File: config.mk
export PLATFORM = ihp-sg13g2
export DESIGN_NAME = instruction_decode_flat
export DESIGN_NICKNAME = d
export VERILOG_FILES = /design/src/rtl/instruction_decode_if.sv /design/src/rtl/instruction_decode.sv /design/src/flat_wrapper.sv
export SDC_FILE = /design/constraint.sdc
export NUM_CORES = 2
export LEC_CHECK = 0
export BUFFER_PORTS_ARGS = -buffer_cell sg13g2_buf_2
export CAP_MARGIN = 20
export CELL_PAD_IN_SITES_DETAIL_PLACEMENT = 1
export CELL_PAD_IN_SITES_GLOBAL_PLACEMENT = 1
export CORE_UTILIZATION = 48
export DETAILED_ROUTE_END_ITERATION = 10
export PLACE_DENSITY_LB_ADDON = 0.1
export SLEW_MARGIN = 40
export SYNTH_ARGS = -nofsm -noshare
export SYNTH_HDL_FRONTEND = slang
export SYNTH_SLANG_ARGS = --single-unit
File: constraint.sdc
create_clock -name d_clk -period 20.9 [get_ports d_clk]
set_input_delay 3.135 -clock d_clk [delete_from_list [all_inputs] [get_ports d_clk]]
set_output_delay 3.135 -clock d_clk [all_outputs]
set_load 0.05 [all_outputs]
File: src/rtl/instruction_decode_if.sv
// Fetch/write-back side to decode stage bundle; decode results back to execute.
interface instruction_decode_if #(
   parameter int PC_WIDTH = 32,
   parameter int IWIDTH   = 32,
   parameter int DWIDTH   = 32
);
   logic                d_i_ce;
   logic [IWIDTH-1:0]   d_i_instr;
   logic [PC_WIDTH-1:0] d_i_pc;
   logic                d_i_stall;
   logic                d_i_wb_en;
   logic [4:0]          d_i_wb_addr;
   logic [DWIDTH-1:0]   d_i_wb_data;

   logic                d_o_ce;
   logic [PC_WIDTH-1:0] d_o_pc;
   logic [DWIDTH-1:0]   d_o_rs_data;
   logic [DWIDTH-1:0]   d_o_rt_data;
   logic [DWIDTH-1:0]   d_o_imm;
   logic [4:0]          d_o_dest_addr;
   logic [3:0]          d_o_alu_op;
   logic                d_o_reg_write;
   logic                d_o_mem_read;
   logic                d_o_mem_write;
   logic                d_o_alu_src;
   logic                d_o_mem_to_reg;
   logic                d_o_branch;
   logic                d_o_jump;
   logic [PC_WIDTH-1:0] d_o_jump_target;
   logic                d_o_illegal;

   modport master (
      output d_i_ce, d_i_instr, d_i_pc, d_i_stall, d_i_wb_en, d_i_wb_addr, d_i_wb_data,
      input  d_o_ce, d_o_pc, d_o_rs_data, d_o_rt_data, d_o_imm, d_o_dest_addr, d_o_alu_op,
             d_o_reg_write, d_o_mem_read, d_o_mem_write, d_o_alu_src, d_o_mem_to_reg,
             d_o_branch, d_o_jump, d_o_jump_target, d_o_illegal
   );

   modport slave (
      input  d_i_ce, d_i_instr, d_i_pc, d_i_stall, d_i_wb_en, d_i_wb_addr, d_i_wb_data,
      output d_o_ce, d_o_pc, d_o_rs_data, d_o_rt_data, d_o_imm, d_o_dest_addr, d_o_alu_op,
             d_o_reg_write, d_o_mem_read, d_o_mem_write, d_o_alu_src, d_o_mem_to_reg,
             d_o_branch, d_o_jump, d_o_jump_target, d_o_illegal
   );
endinterface

File: src/rtl/instruction_decode.sv
// MIPS-subset decode stage: register file read with write-back bypass,
// control decode, one pipeline register toward execute.
module instruction_decode #(
   parameter int PC_WIDTH = 32,
   parameter int IWIDTH   = 32,
   parameter int DWIDTH   = 32
) (
   input  logic                 d_clk,
   input  logic                 d_rst,
   instruction_decode_if.slave  bus
);

   typedef enum logic [5:0] {
      OP_RTYPE = 6'h00,
      OP_J     = 6'h02,
      OP_BEQ   = 6'h04,
      OP_ADDI  = 6'h08,
      OP_ANDI  = 6'h0C,
      OP_ORI   = 6'h0D,
      OP_LW    = 6'h23,
      OP_SW    = 6'h2B
   } opcode_e;

   typedef enum logic [5:0] {
      FN_ADD = 6'h20,
      FN_SUB = 6'h22,
      FN_AND = 6'h24,
      FN_OR  = 6'h25,
      FN_SLT = 6'h2A
   } funct_e;

   typedef enum logic [3:0] {
      ALU_ADD = 4'd0,
      ALU_SUB = 4'd1,
      ALU_AND = 4'd2,
      ALU_OR  = 4'd3,
      ALU_SLT = 4'd4
   } alu_op_e;

   logic [DWIDTH-1:0]   rf_q [32];

   logic [5:0]          opcode;
   logic [5:0]          funct;
   logic [4:0]          rs_idx;
   logic [4:0]          rt_idx;
   logic [4:0]          rd_idx;
   logic [DWIDTH-1:0]   imm_sext;
   logic [DWIDTH-1:0]   imm_zext;
   logic                wb_hit;
   logic                unused_shamt;

   logic                ce_d,   ce_q;
   logic [PC_WIDTH-1:0] pc_d,   pc_q;
   logic [DWIDTH-1:0]   rs_d,   rs_q;
   logic [DWIDTH-1:0]   rt_d,   rt_q;
   logic [DWIDTH-1:0]   imm_d,  imm_q;
   logic [4:0]          dest_d, dest_q;
   alu_op_e             alu_d,  alu_q;
   logic                rw_d,   rw_q;
   logic                mr_d,   mr_q;
   logic                mw_d,   mw_q;
   logic                asrc_d, asrc_q;
   logic                m2r_d,  m2r_q;
   logic                br_d,   br_q;
   logic                jmp_d,  jmp_q;
   logic [PC_WIDTH-1:0] jt_d,   jt_q;
   logic                ill_d,  ill_q;

   assign opcode       = bus.d_i_instr[31:26];
   assign funct        = bus.d_i_instr[5:0];
   assign rs_idx       = bus.d_i_instr[25:21];
   assign rt_idx       = bus.d_i_instr[20:16];
   assign rd_idx       = bus.d_i_instr[15:11];
   assign imm_sext     = {{(DWIDTH-16){bus.d_i_instr[15]}}, bus.d_i_instr[15:0]};
   assign imm_zext     = {{(DWIDTH-16){1'b0}}, bus.d_i_instr[15:0]};
   assign wb_hit       = bus.d_i_wb_en && (bus.d_i_wb_addr != 5'd0);
   assign unused_shamt = ^bus.d_i_instr[10:6];

   // Decode the incoming instruction into next pipeline contents; a missing
   // fetch strobe produces an all-zero bubble instead.
   always_comb begin
      ce_d   = 1'b0;
      pc_d   = '0;
      rs_d   = '0;
      rt_d   = '0;
      imm_d  = '0;
      dest_d = '0;
      alu_d  = ALU_ADD;
      rw_d   = 1'b0;
      mr_d   = 1'b0;
      mw_d   = 1'b0;
      asrc_d = 1'b0;
      m2r_d  = 1'b0;
      br_d   = 1'b0;
      jmp_d  = 1'b0;
      jt_d   = '0;
      ill_d  = 1'b0;
      if (bus.d_i_ce) begin
         ce_d  = 1'b1;
         pc_d  = bus.d_i_pc;
         jt_d  = {bus.d_i_pc[PC_WIDTH-1:28], bus.d_i_instr[25:0], 2'b00};
         imm_d = imm_sext;
         // Same-edge write-back wins over the stored value; R0 is never stored.
         rs_d  = (wb_hit && bus.d_i_wb_addr == rs_idx) ? bus.d_i_wb_data : rf_q[rs_idx];
         rt_d  = (wb_hit && bus.d_i_wb_addr == rt_idx) ? bus.d_i_wb_data : rf_q[rt_idx];
         case (opcode)
            OP_RTYPE: begin
               rw_d   = 1'b1;
               dest_d = rd_idx;
               case (funct)
                  FN_ADD:  alu_d = ALU_ADD;
                  FN_SUB:  alu_d = ALU_SUB;
                  FN_AND:  alu_d = ALU_AND;
                  FN_OR:   alu_d = ALU_OR;
                  FN_SLT:  alu_d = ALU_SLT;
                  default: begin
                     rw_d   = 1'b0;
                     dest_d = '0;
                     ill_d  = 1'b1;
                  end
               endcase
            end
            OP_ADDI: begin
               asrc_d = 1'b1;
               rw_d   = 1'b1;
               dest_d = rt_idx;
            end
            OP_ANDI: begin
               alu_d  = ALU_AND;
               imm_d  = imm_zext;
               asrc_d = 1'b1;
               rw_d   = 1'b1;
               dest_d = rt_idx;
            end
            OP_ORI: begin
               alu_d  = ALU_OR;
               imm_d  = imm_zext;
               asrc_d = 1'b1;
               rw_d   = 1'b1;
               dest_d = rt_idx;
            end
            OP_LW: begin
               asrc_d = 1'b1;
               mr_d   = 1'b1;
               m2r_d  = 1'b1;
               rw_d   = 1'b1;
               dest_d = rt_idx;
            end
            OP_SW: begin
               asrc_d = 1'b1;
               mw_d   = 1'b1;
            end
            OP_BEQ: begin
               alu_d = ALU_SUB;
               br_d  = 1'b1;
            end
            OP_J:    jmp_d = 1'b1;
            default: ill_d = 1'b1;
         endcase
      end
   end

   // Pipeline register toward execute; stall freezes it.
   always_ff @(posedge d_clk or posedge d_rst) begin
      if (d_rst) begin
         ce_q   <= 1'b0;
         pc_q   <= '0;
         rs_q   <= '0;
         rt_q   <= '0;
         imm_q  <= '0;
         dest_q <= '0;
         alu_q  <= ALU_ADD;
         rw_q   <= 1'b0;
         mr_q   <= 1'b0;
         mw_q   <= 1'b0;
         asrc_q <= 1'b0;
         m2r_q  <= 1'b0;
         br_q   <= 1'b0;
         jmp_q  <= 1'b0;
         jt_q   <= '0;
         ill_q  <= 1'b0;
      end else if (!bus.d_i_stall) begin
         ce_q   <= ce_d;
         pc_q   <= pc_d;
         rs_q   <= rs_d;
         rt_q   <= rt_d;
         imm_q  <= imm_d;
         dest_q <= dest_d;
         alu_q  <= alu_d;
         rw_q   <= rw_d;
         mr_q   <= mr_d;
         mw_q   <= mw_d;
         asrc_q <= asrc_d;
         m2r_q  <= m2r_d;
         br_q   <= br_d;
         jmp_q  <= jmp_d;
         jt_q   <= jt_d;
         ill_q  <= ill_d;
      end
   end

   // Register file write port; entry 0 is never written and so reads zero.
   always_ff @(posedge d_clk or posedge d_rst) begin
      if (d_rst) begin
         for (int unsigned i = 0; i < 32; i++) rf_q[i] <= '0;
      end else if (wb_hit) begin
         rf_q[bus.d_i_wb_addr] <= bus.d_i_wb_data;
      end
   end

   assign bus.d_o_ce          = ce_q;
   assign bus.d_o_pc          = pc_q;
   assign bus.d_o_rs_data     = rs_q;
   assign bus.d_o_rt_data     = rt_q;
   assign bus.d_o_imm         = imm_q;
   assign bus.d_o_dest_addr   = dest_q;
   assign bus.d_o_alu_op      = alu_q;
   assign bus.d_o_reg_write   = rw_q;
   assign bus.d_o_mem_read    = mr_q;
   assign bus.d_o_mem_write   = mw_q;
   assign bus.d_o_alu_src     = asrc_q;
   assign bus.d_o_mem_to_reg  = m2r_q;
   assign bus.d_o_branch      = br_q;
   assign bus.d_o_jump        = jmp_q;
   assign bus.d_o_jump_target = jt_q;
   assign bus.d_o_illegal     = ill_q;

endmodule

File: src/flat_wrapper.sv
// flat-port wrapper written by rule: the top's interface ports become plain ports
module instruction_decode_flat 
#(
   parameter int PC_WIDTH = 32,
   parameter int IWIDTH   = 32,
   parameter int DWIDTH   = 32
)
  (d_clk, d_rst, bus_d_i_ce, bus_d_i_instr, bus_d_i_pc, bus_d_i_stall, bus_d_i_wb_en, bus_d_i_wb_addr, bus_d_i_wb_data, bus_d_o_ce, bus_d_o_pc, bus_d_o_rs_data, bus_d_o_rt_data, bus_d_o_imm, bus_d_o_dest_addr, bus_d_o_alu_op, bus_d_o_reg_write, bus_d_o_mem_read, bus_d_o_mem_write, bus_d_o_alu_src, bus_d_o_mem_to_reg, bus_d_o_branch, bus_d_o_jump, bus_d_o_jump_target, bus_d_o_illegal);
  instruction_decode_if #(.PC_WIDTH(PC_WIDTH), .IWIDTH(IWIDTH), .DWIDTH(DWIDTH)) bus_i ();
  input  logic d_clk;
  input  logic d_rst;
  input wire logic [$bits(bus_i.d_i_ce)-1:0] bus_d_i_ce;
  input wire logic [$bits(bus_i.d_i_instr)-1:0] bus_d_i_instr;
  input wire logic [$bits(bus_i.d_i_pc)-1:0] bus_d_i_pc;
  input wire logic [$bits(bus_i.d_i_stall)-1:0] bus_d_i_stall;
  input wire logic [$bits(bus_i.d_i_wb_en)-1:0] bus_d_i_wb_en;
  input wire logic [$bits(bus_i.d_i_wb_addr)-1:0] bus_d_i_wb_addr;
  input wire logic [$bits(bus_i.d_i_wb_data)-1:0] bus_d_i_wb_data;
  output wire logic [$bits(bus_i.d_o_ce)-1:0] bus_d_o_ce;
  output wire logic [$bits(bus_i.d_o_pc)-1:0] bus_d_o_pc;
  output wire logic [$bits(bus_i.d_o_rs_data)-1:0] bus_d_o_rs_data;
  output wire logic [$bits(bus_i.d_o_rt_data)-1:0] bus_d_o_rt_data;
  output wire logic [$bits(bus_i.d_o_imm)-1:0] bus_d_o_imm;
  output wire logic [$bits(bus_i.d_o_dest_addr)-1:0] bus_d_o_dest_addr;
  output wire logic [$bits(bus_i.d_o_alu_op)-1:0] bus_d_o_alu_op;
  output wire logic [$bits(bus_i.d_o_reg_write)-1:0] bus_d_o_reg_write;
  output wire logic [$bits(bus_i.d_o_mem_read)-1:0] bus_d_o_mem_read;
  output wire logic [$bits(bus_i.d_o_mem_write)-1:0] bus_d_o_mem_write;
  output wire logic [$bits(bus_i.d_o_alu_src)-1:0] bus_d_o_alu_src;
  output wire logic [$bits(bus_i.d_o_mem_to_reg)-1:0] bus_d_o_mem_to_reg;
  output wire logic [$bits(bus_i.d_o_branch)-1:0] bus_d_o_branch;
  output wire logic [$bits(bus_i.d_o_jump)-1:0] bus_d_o_jump;
  output wire logic [$bits(bus_i.d_o_jump_target)-1:0] bus_d_o_jump_target;
  output wire logic [$bits(bus_i.d_o_illegal)-1:0] bus_d_o_illegal;
  assign bus_i.d_i_ce = bus_d_i_ce;
  assign bus_i.d_i_instr = bus_d_i_instr;
  assign bus_i.d_i_pc = bus_d_i_pc;
  assign bus_i.d_i_stall = bus_d_i_stall;
  assign bus_i.d_i_wb_en = bus_d_i_wb_en;
  assign bus_i.d_i_wb_addr = bus_d_i_wb_addr;
  assign bus_i.d_i_wb_data = bus_d_i_wb_data;
  assign bus_d_o_ce = bus_i.d_o_ce;
  assign bus_d_o_pc = bus_i.d_o_pc;
  assign bus_d_o_rs_data = bus_i.d_o_rs_data;
  assign bus_d_o_rt_data = bus_i.d_o_rt_data;
  assign bus_d_o_imm = bus_i.d_o_imm;
  assign bus_d_o_dest_addr = bus_i.d_o_dest_addr;
  assign bus_d_o_alu_op = bus_i.d_o_alu_op;
  assign bus_d_o_reg_write = bus_i.d_o_reg_write;
  assign bus_d_o_mem_read = bus_i.d_o_mem_read;
  assign bus_d_o_mem_write = bus_i.d_o_mem_write;
  assign bus_d_o_alu_src = bus_i.d_o_alu_src;
  assign bus_d_o_mem_to_reg = bus_i.d_o_mem_to_reg;
  assign bus_d_o_branch = bus_i.d_o_branch;
  assign bus_d_o_jump = bus_i.d_o_jump;
  assign bus_d_o_jump_target = bus_i.d_o_jump_target;
  assign bus_d_o_illegal = bus_i.d_o_illegal;
  instruction_decode #(.PC_WIDTH(PC_WIDTH), .IWIDTH(IWIDTH), .DWIDTH(DWIDTH)) u_core (.d_clk(d_clk), .d_rst(d_rst), .bus(bus_i));
endmodule
# Word-level counts from Yosys, hierarchy flattened
# Index checks and enable logic that the tools add are counted.
op_classes:
  addsub: 0
  mul: 0
  n_div: 0
  order_cmp: 4
  n_eq_ne: 14
  shifts: 0
  n_mux: 40
  bitwise_logic: 3
  reduce_logical: 11
ops:
  columns: ["op", "count"]
  rows:
  - ["1024-bit bitwise mux", 1]
  - ["32-bit two-way mux", 13]
  - ["32-bit binary-select mux with 5-bit select", 2]
  - ["32-bit demux with 5-bit select", 1]
  - ["6-bit == test (second input constant)", 7]
  - ["6-bit by 4-bit == test with 1-bit output (second input constant)", 3]
  - ["6-bit greater-or-equal comparator (second input constant)", 3]
  - ["5-bit inverter with 6-bit output", 3]
  - ["4-bit one-hot mux with 4 select lines", 1]
  - ["1-bit two-way mux", 15]
  - ["3-bit one-hot mux with 4 select lines", 1]
  - ["5-bit == test", 2]
  - ["5-bit two-way mux", 2]
  - ["5-bit one-hot mux with 2 select lines", 1]
  - ["5-bit OR reduction", 2]
  - ["7-bit OR reduction", 1]
  - ["6-bit by 2-bit == test with 1-bit output (second input constant)", 1]
  - ["6-bit by 3-bit == test with 1-bit output (second input constant)", 1]
  - ["6-bit zero test", 1]
  - ["6-bit by 1-bit less-than comparator with 1-bit output (second input constant)", 1]
  - ["5-bit nonzero test", 1]
  - ["1-bit logical AND", 4]
  - ["4-bit two-way mux", 1]
  - ["1-bit one-hot mux with 2 select lines", 2]
  - ["2 further kinds", 2]
totals:
  reg_bits: 1201
  latchBits: 0
  mem_bits_rw: 0
  romBits: 0
  input_bits: 106
  out_inout_bits: 178
  elab_cells: 119
  memories: 0

# Depth between registers and ports, before layout
depth:
  word_depth: 6
  depth_mapped: 11
  ltp_nobuf: 6

# Least setup slack after synthesis
# Ideal clock, no wire load.
synth_path:
  kind: "input-to-reg"
  from: "in bus_d_i_wb_addr[2]"
  to: "reg u_core.rt_q[5] (netlist: u_core.bus.d_o_rt_data[5])"
  setup_ns: 0.119
  arrival_time_ns: 4.110
  required_ns: 20.781
  setup_slack_ns: 16.671
  path_stages: 11
  path_buffers: 5
  path_cell_list: "buf_8 or3_1 buf_4 nor3_2 or4_2 buf_8 nand2_2 buf_8 buf_16 nor4_2 nand2b_1"
synth_via:
  elab_chain_cells: 5
  word_cells_on_any_way: 6
  cone_classes: "eq/ne (1); mux (2); reduce/logical (3)"
synth_rtl:
  columns: ["element", "line_no", "text"]
  rows:
  - ["start: declaration", "flat_wrapper.sv:17", "input wire logic [$bits(bus_i.d_i_wb_addr)-1:0] bus_d_i_wb_addr;"]
  - ["5-bit nonzero test", "instruction_decode.sv:76", "assign wb_hit = bus.d_i_wb_en && (bus.d_i_wb_addr != 5'd0);"]
  - ["1-bit logical AND", "instruction_decode.sv:76", null]
  - ["1-bit logical AND (*)", "instruction_decode.sv:105", "rt_d = (wb_hit && bus.d_i_wb_addr == rt_idx) ? bus.d_i_wb_data : rf_q[rt_idx];"]
  - ["32-bit two-way mux (*)", "instruction_decode.sv:105", null]
  - ["32-bit two-way mux (*)", "instruction_decode.sv:98", "if (bus.d_i_ce) begin"]
  - ["end signal: assignment", "instruction_decode.sv:186", "rt_q <= rt_d;"]
  - ["end: declaration", "instruction_decode.sv:55", "logic [DWIDTH-1:0] rt_d, rt_q;"]
# Every way passes the cells marked *; elsewhere a longest branch is shown, timed or not.
# A chain may end at the register's enable or synchronous reset.

# Final worst setup path
layout_path:
  from: "in bus_d_i_instr[21]"
  to: "reg u_core.rs_q[10] (netlist: u_core.bus.d_o_rs_data[10])"
layout_via:
  elab_chain_cells: 6
  word_cells_on_any_way: 8
  cone_classes: "eq/ne (1); mux (5); bitwise (1); reduce/logical (1)"
layout_rtl:
  columns: ["element", "line_no", "text"]
  rows:
  - ["start: declaration", "flat_wrapper.sv:13", "input wire logic [$bits(bus_i.d_i_instr)-1:0] bus_d_i_instr;"]
  - ["5-bit inverter with 6-bit output (not written as such)", "instruction_decode.sv:104", "rs_d = (wb_hit && bus.d_i_wb_addr == rs_idx) ? bus.d_i_wb_data : rf_q[rs_idx];"]
  - ["32-bit binary-select mux with 5-bit select", "instruction_decode.sv:104", null]
  - ["32-bit two-way mux (not written as such) (2 in series)", "instruction_decode.sv:104", null]
  - ["32-bit two-way mux (*)", "instruction_decode.sv:104", null]
  - ["32-bit two-way mux (*)", "instruction_decode.sv:98", null]
  - ["end signal: assignment", "instruction_decode.sv:185", "rs_q <= rs_d;"]
  - ["end: declaration", "instruction_decode.sv:54", "logic [DWIDTH-1:0] rs_d, rs_q;"]
# Every way passes the cells marked *; elsewhere a longest branch is shown, timed or not. The select of a mux whose other input is x is not followed.

==> metrics.txt <==
# Post-CTS Setup Buffers 0; placed cell areas 111,900 sq um; largest net degree at the start of global routing 17; max-fanout violation count 1; type of the worst setup path primary input to flop; Layout Nets 5,302; Top FF cell, synth dfrbpq_1; total negative setup slack 0 ns; gp weighted congestion 0.5300; Period minus WS final 5.990 ns; H-tree levels 5; Worst EP arrival about 6.3 ns; Worst Setup Start Kind primary input; Critical Path Start bus_d_i_instr[21]; maximum clock rate between 150 and 200 MHz; Initial Util 48.44%; GRT Total Usage 15.60%; yosys warns 1; Static Leak 7220 nW; sequential fraction of the synthesis area 50.09%; wire per inst approximately 63 um; Starting DRT DRC Count 2,978; CTS max path bufs 4; Vias/cell 8.204; violated checks fanout limit; Crit Path Max Fanout 8; Cell Count, Final, Fillers Out 5,210; RR Startpoint u_core.rf_q[659]$_DFFE_PP0P_; Worst setup EP type flop; Slew Limit Fails 0; drc violations 0; final hold violations 0; Post-DP HPWL between 200,000 and 250,000 um; Post-Syn Area 110,600 sq um; share of layout cells above drive strength 1 about a tenth; Req. time, crit path 21.20 ns; HP Class flop to flop; antenna-violating nets left 0; CTS tree built; clock sinks 1,131; first-pass GRT wire length 448,500 um; clock slew at reported path FFs roughly 0.02 ns; Min-Delay Startpoint u_core.bus.d_o_dest_addr[2]$_DFFE_PP0N_; Max VDD drop 1109 uV; design area 121,300 sq um; die extent in x slightly above 500 um; P&R area growth vs syn 9.605%; total die area 265,300 sq um; Post-Route WL 329,500 um; CTS Hold Bufs 0; Netlist cell types 39; Max Cap Viol 0; I/O Pins 284; drt pass-1 iters 5; Worst slew margin 45.36%; final period utilization between 20% and 30%; antenna violations before repair 4; FP Rows 126; Gate Count Post-Synth approximately 4,500; register bit count reported by yosys 1,131; vias in the first global route 44,875; IO buf count 280; die height approximately 520 um; Slew @ Worst Pin 1.370 ns; Skew-Pair Late Insertion Delay 0.43 ns; setup violators final 0; DP Cell Count 5,003; root buf cell buf_16; tap cells 0; Post-CTS Resized 0; status finished, violations left; total grt overflow 0; core area 228,400 sq um; mean area per synthesized cell 24.44 sq um; clk_skew ~0.015 ns; Num CTS Buffers 191; RSZ-0062 raised after global routing false; via count 42,745; PD cells 54.80 nW/um^2; Layout fillers roughly 13,000
[logic make-up after synthesis]
kind of cell	after synthesis	share of synthesized area (%)
other cells	1	0.006561
buf+inv	667	6.684
xor+xnor	12	0.1575
flops	1131	50.09
mux	1554	32.81
compound gates	500	4.857
simple gates	662	5.396
[worst max-delay path, cell delays in order]
cell	delay, ns
buf_2	0.09
buf_1	0.19
buf_1	0.30
buf_1	0.26
buf_1	0.21
buf_1	0.21
buf_1	0.35
buf_1	0.41
buf_1	0.33
mux4_1	0.29
mux4_1	0.20
a21oi_1	0.13
nor4_2	0.06
nand2b_1	0.12
[stage by stage]
step                      hold slack, ns  total power [mW]  utilization, %  worst slack (ns)
final                             0.2900             6.645           53.09             14.91
after floorplan                   0.3065             4.325               -             8.068
after detailed placement          0.2827             4.480           49.00             14.57
after CTS                         0.2916             6.613           53.09             15.09
after global placement            0.2792             4.467           49.00             14.60
after global routing              0.3090             6.784           53.09             14.88
[Yosys cell counts, types with 28 or more instances]
library cell / n / area, sq um
mux2_1: 1148 / 20830
dfrbpq_1: 1131 / 55410
mux4_1: 406 / 15470
buf_1: 208 / 1510
buf_4: 181 / 2627
o21ai_1: 178 / 1615
a22oi_1: 169 / 1833
nor2_1: 148 / 1074
buf_2: 137 / 1243
nand2b_1: 113 / 1025
nand2_1: 95 / 689.5
a221oi_1: 88 / 1277
inv_1: 75 / 408.2
nor2b_1: 63 / 571.5
buf_8: 62 / 1462
a21oi_1: 49 / 444.5
nor3_1: 49 / 444.5
nand3_1: 37 / 335.7
nor4_1: 37 / 402.8
and2_1: 28 / 254.0
[cell type report]
cell class,count,area (sq um),share of cell area [%]
flip-flops and latches,1131,55410,45.69
tie cells,3,21.77,0.01796
clock buffers,206,9344,7.706
repair buffers,1065,8237,6.793
multi-input cells,2728,47820,39.44
diodes,1,5.443,0.004489
inverters,76,417.3,0.3442
[registers in the layout (all words and copies together) (netlist names), 3 cells and up]
| name | cells |
|---|---|
| u_core.bus.d_o_rt_data | 32 |
| u_core.bus.d_o_jump_target | 11 |
| u_core.bus.d_o_dest_addr | 5 |
| u_core.bus.d_o_alu_op | 3 |
| u_core.rf_q | 992 |
| u_core.bus.d_o_rs_data | 32 |
| u_core.bus.d_o_imm | 17 |
| u_core.bus.d_o_pc | 31 |
[power breakdown]
part	internal, mW	total [mW]	switching, mW
combinational	0.450	0.829	0.377
clock	1.43	2.16	0.724
sequential	3.44	3.65	0.211
total	5.32	6.64	1.31
[routing by layer]
metal	up-vias	wire length (um)	track usage, %
Metal2	21989	158400	35.26
Metal3	1205	154800	26.45
Metal4	72	13780	1.044
Metal1	19479	-	-
Metal5	-	2423	0.3804
[layout by cell type, fill, tap and decap left out, drive strengths merged, types with 2 or more instances in the layout]
| master | instances |
|---|---|
| buf | 1271 |
| mux2 | 1148 |
| dfrbpq | 1131 |
| mux4 | 406 |
| o21ai | 178 |
| a22oi | 169 |
| nor2 | 154 |
| nand2b | 113 |
| nand2 | 98 |
| a221oi | 88 |
| inv | 76 |
| nor2b | 64 |
| nor3 | 50 |
| a21oi | 49 |
| nor4 | 47 |
| nand3 | 37 |
| and2 | 28 |
| or3 | 18 |
| or2 | 18 |
| a21o | 16 |
| nand4 | 14 |
| nand3b | 7 |
| xnor2 | 7 |
| and4 | 6 |
| and3 | 6 |
| xor2 | 5 |
| tielo | 3 |
| or4 | 2 |
[worst paths after layout]
kind                                                                end  slack, ns  cells after the start
min in group asynchronous                  u_core.rf_q[265]$_DFFE_PP0P_       2.96                      2
worst max-delay path             u_core.bus.d_o_rs_data[10]$_DFFE_PP0N_      14.91                     14
worst min-delay path            u_core.bus.d_o_dest_addr[2]$_DFFE_PP0N_       0.29                      2
max in group asynchronous                  u_core.rf_q[693]$_DFFE_PP0P_      15.31                     12
worst min register to register  u_core.bus.d_o_dest_addr[2]$_DFFE_PP0N_       0.29                      2
worst max register to register   u_core.bus.d_o_rt_data[19]$_DFFE_PP0N_      19.53                      5
(Power assumes the default switching activity.)
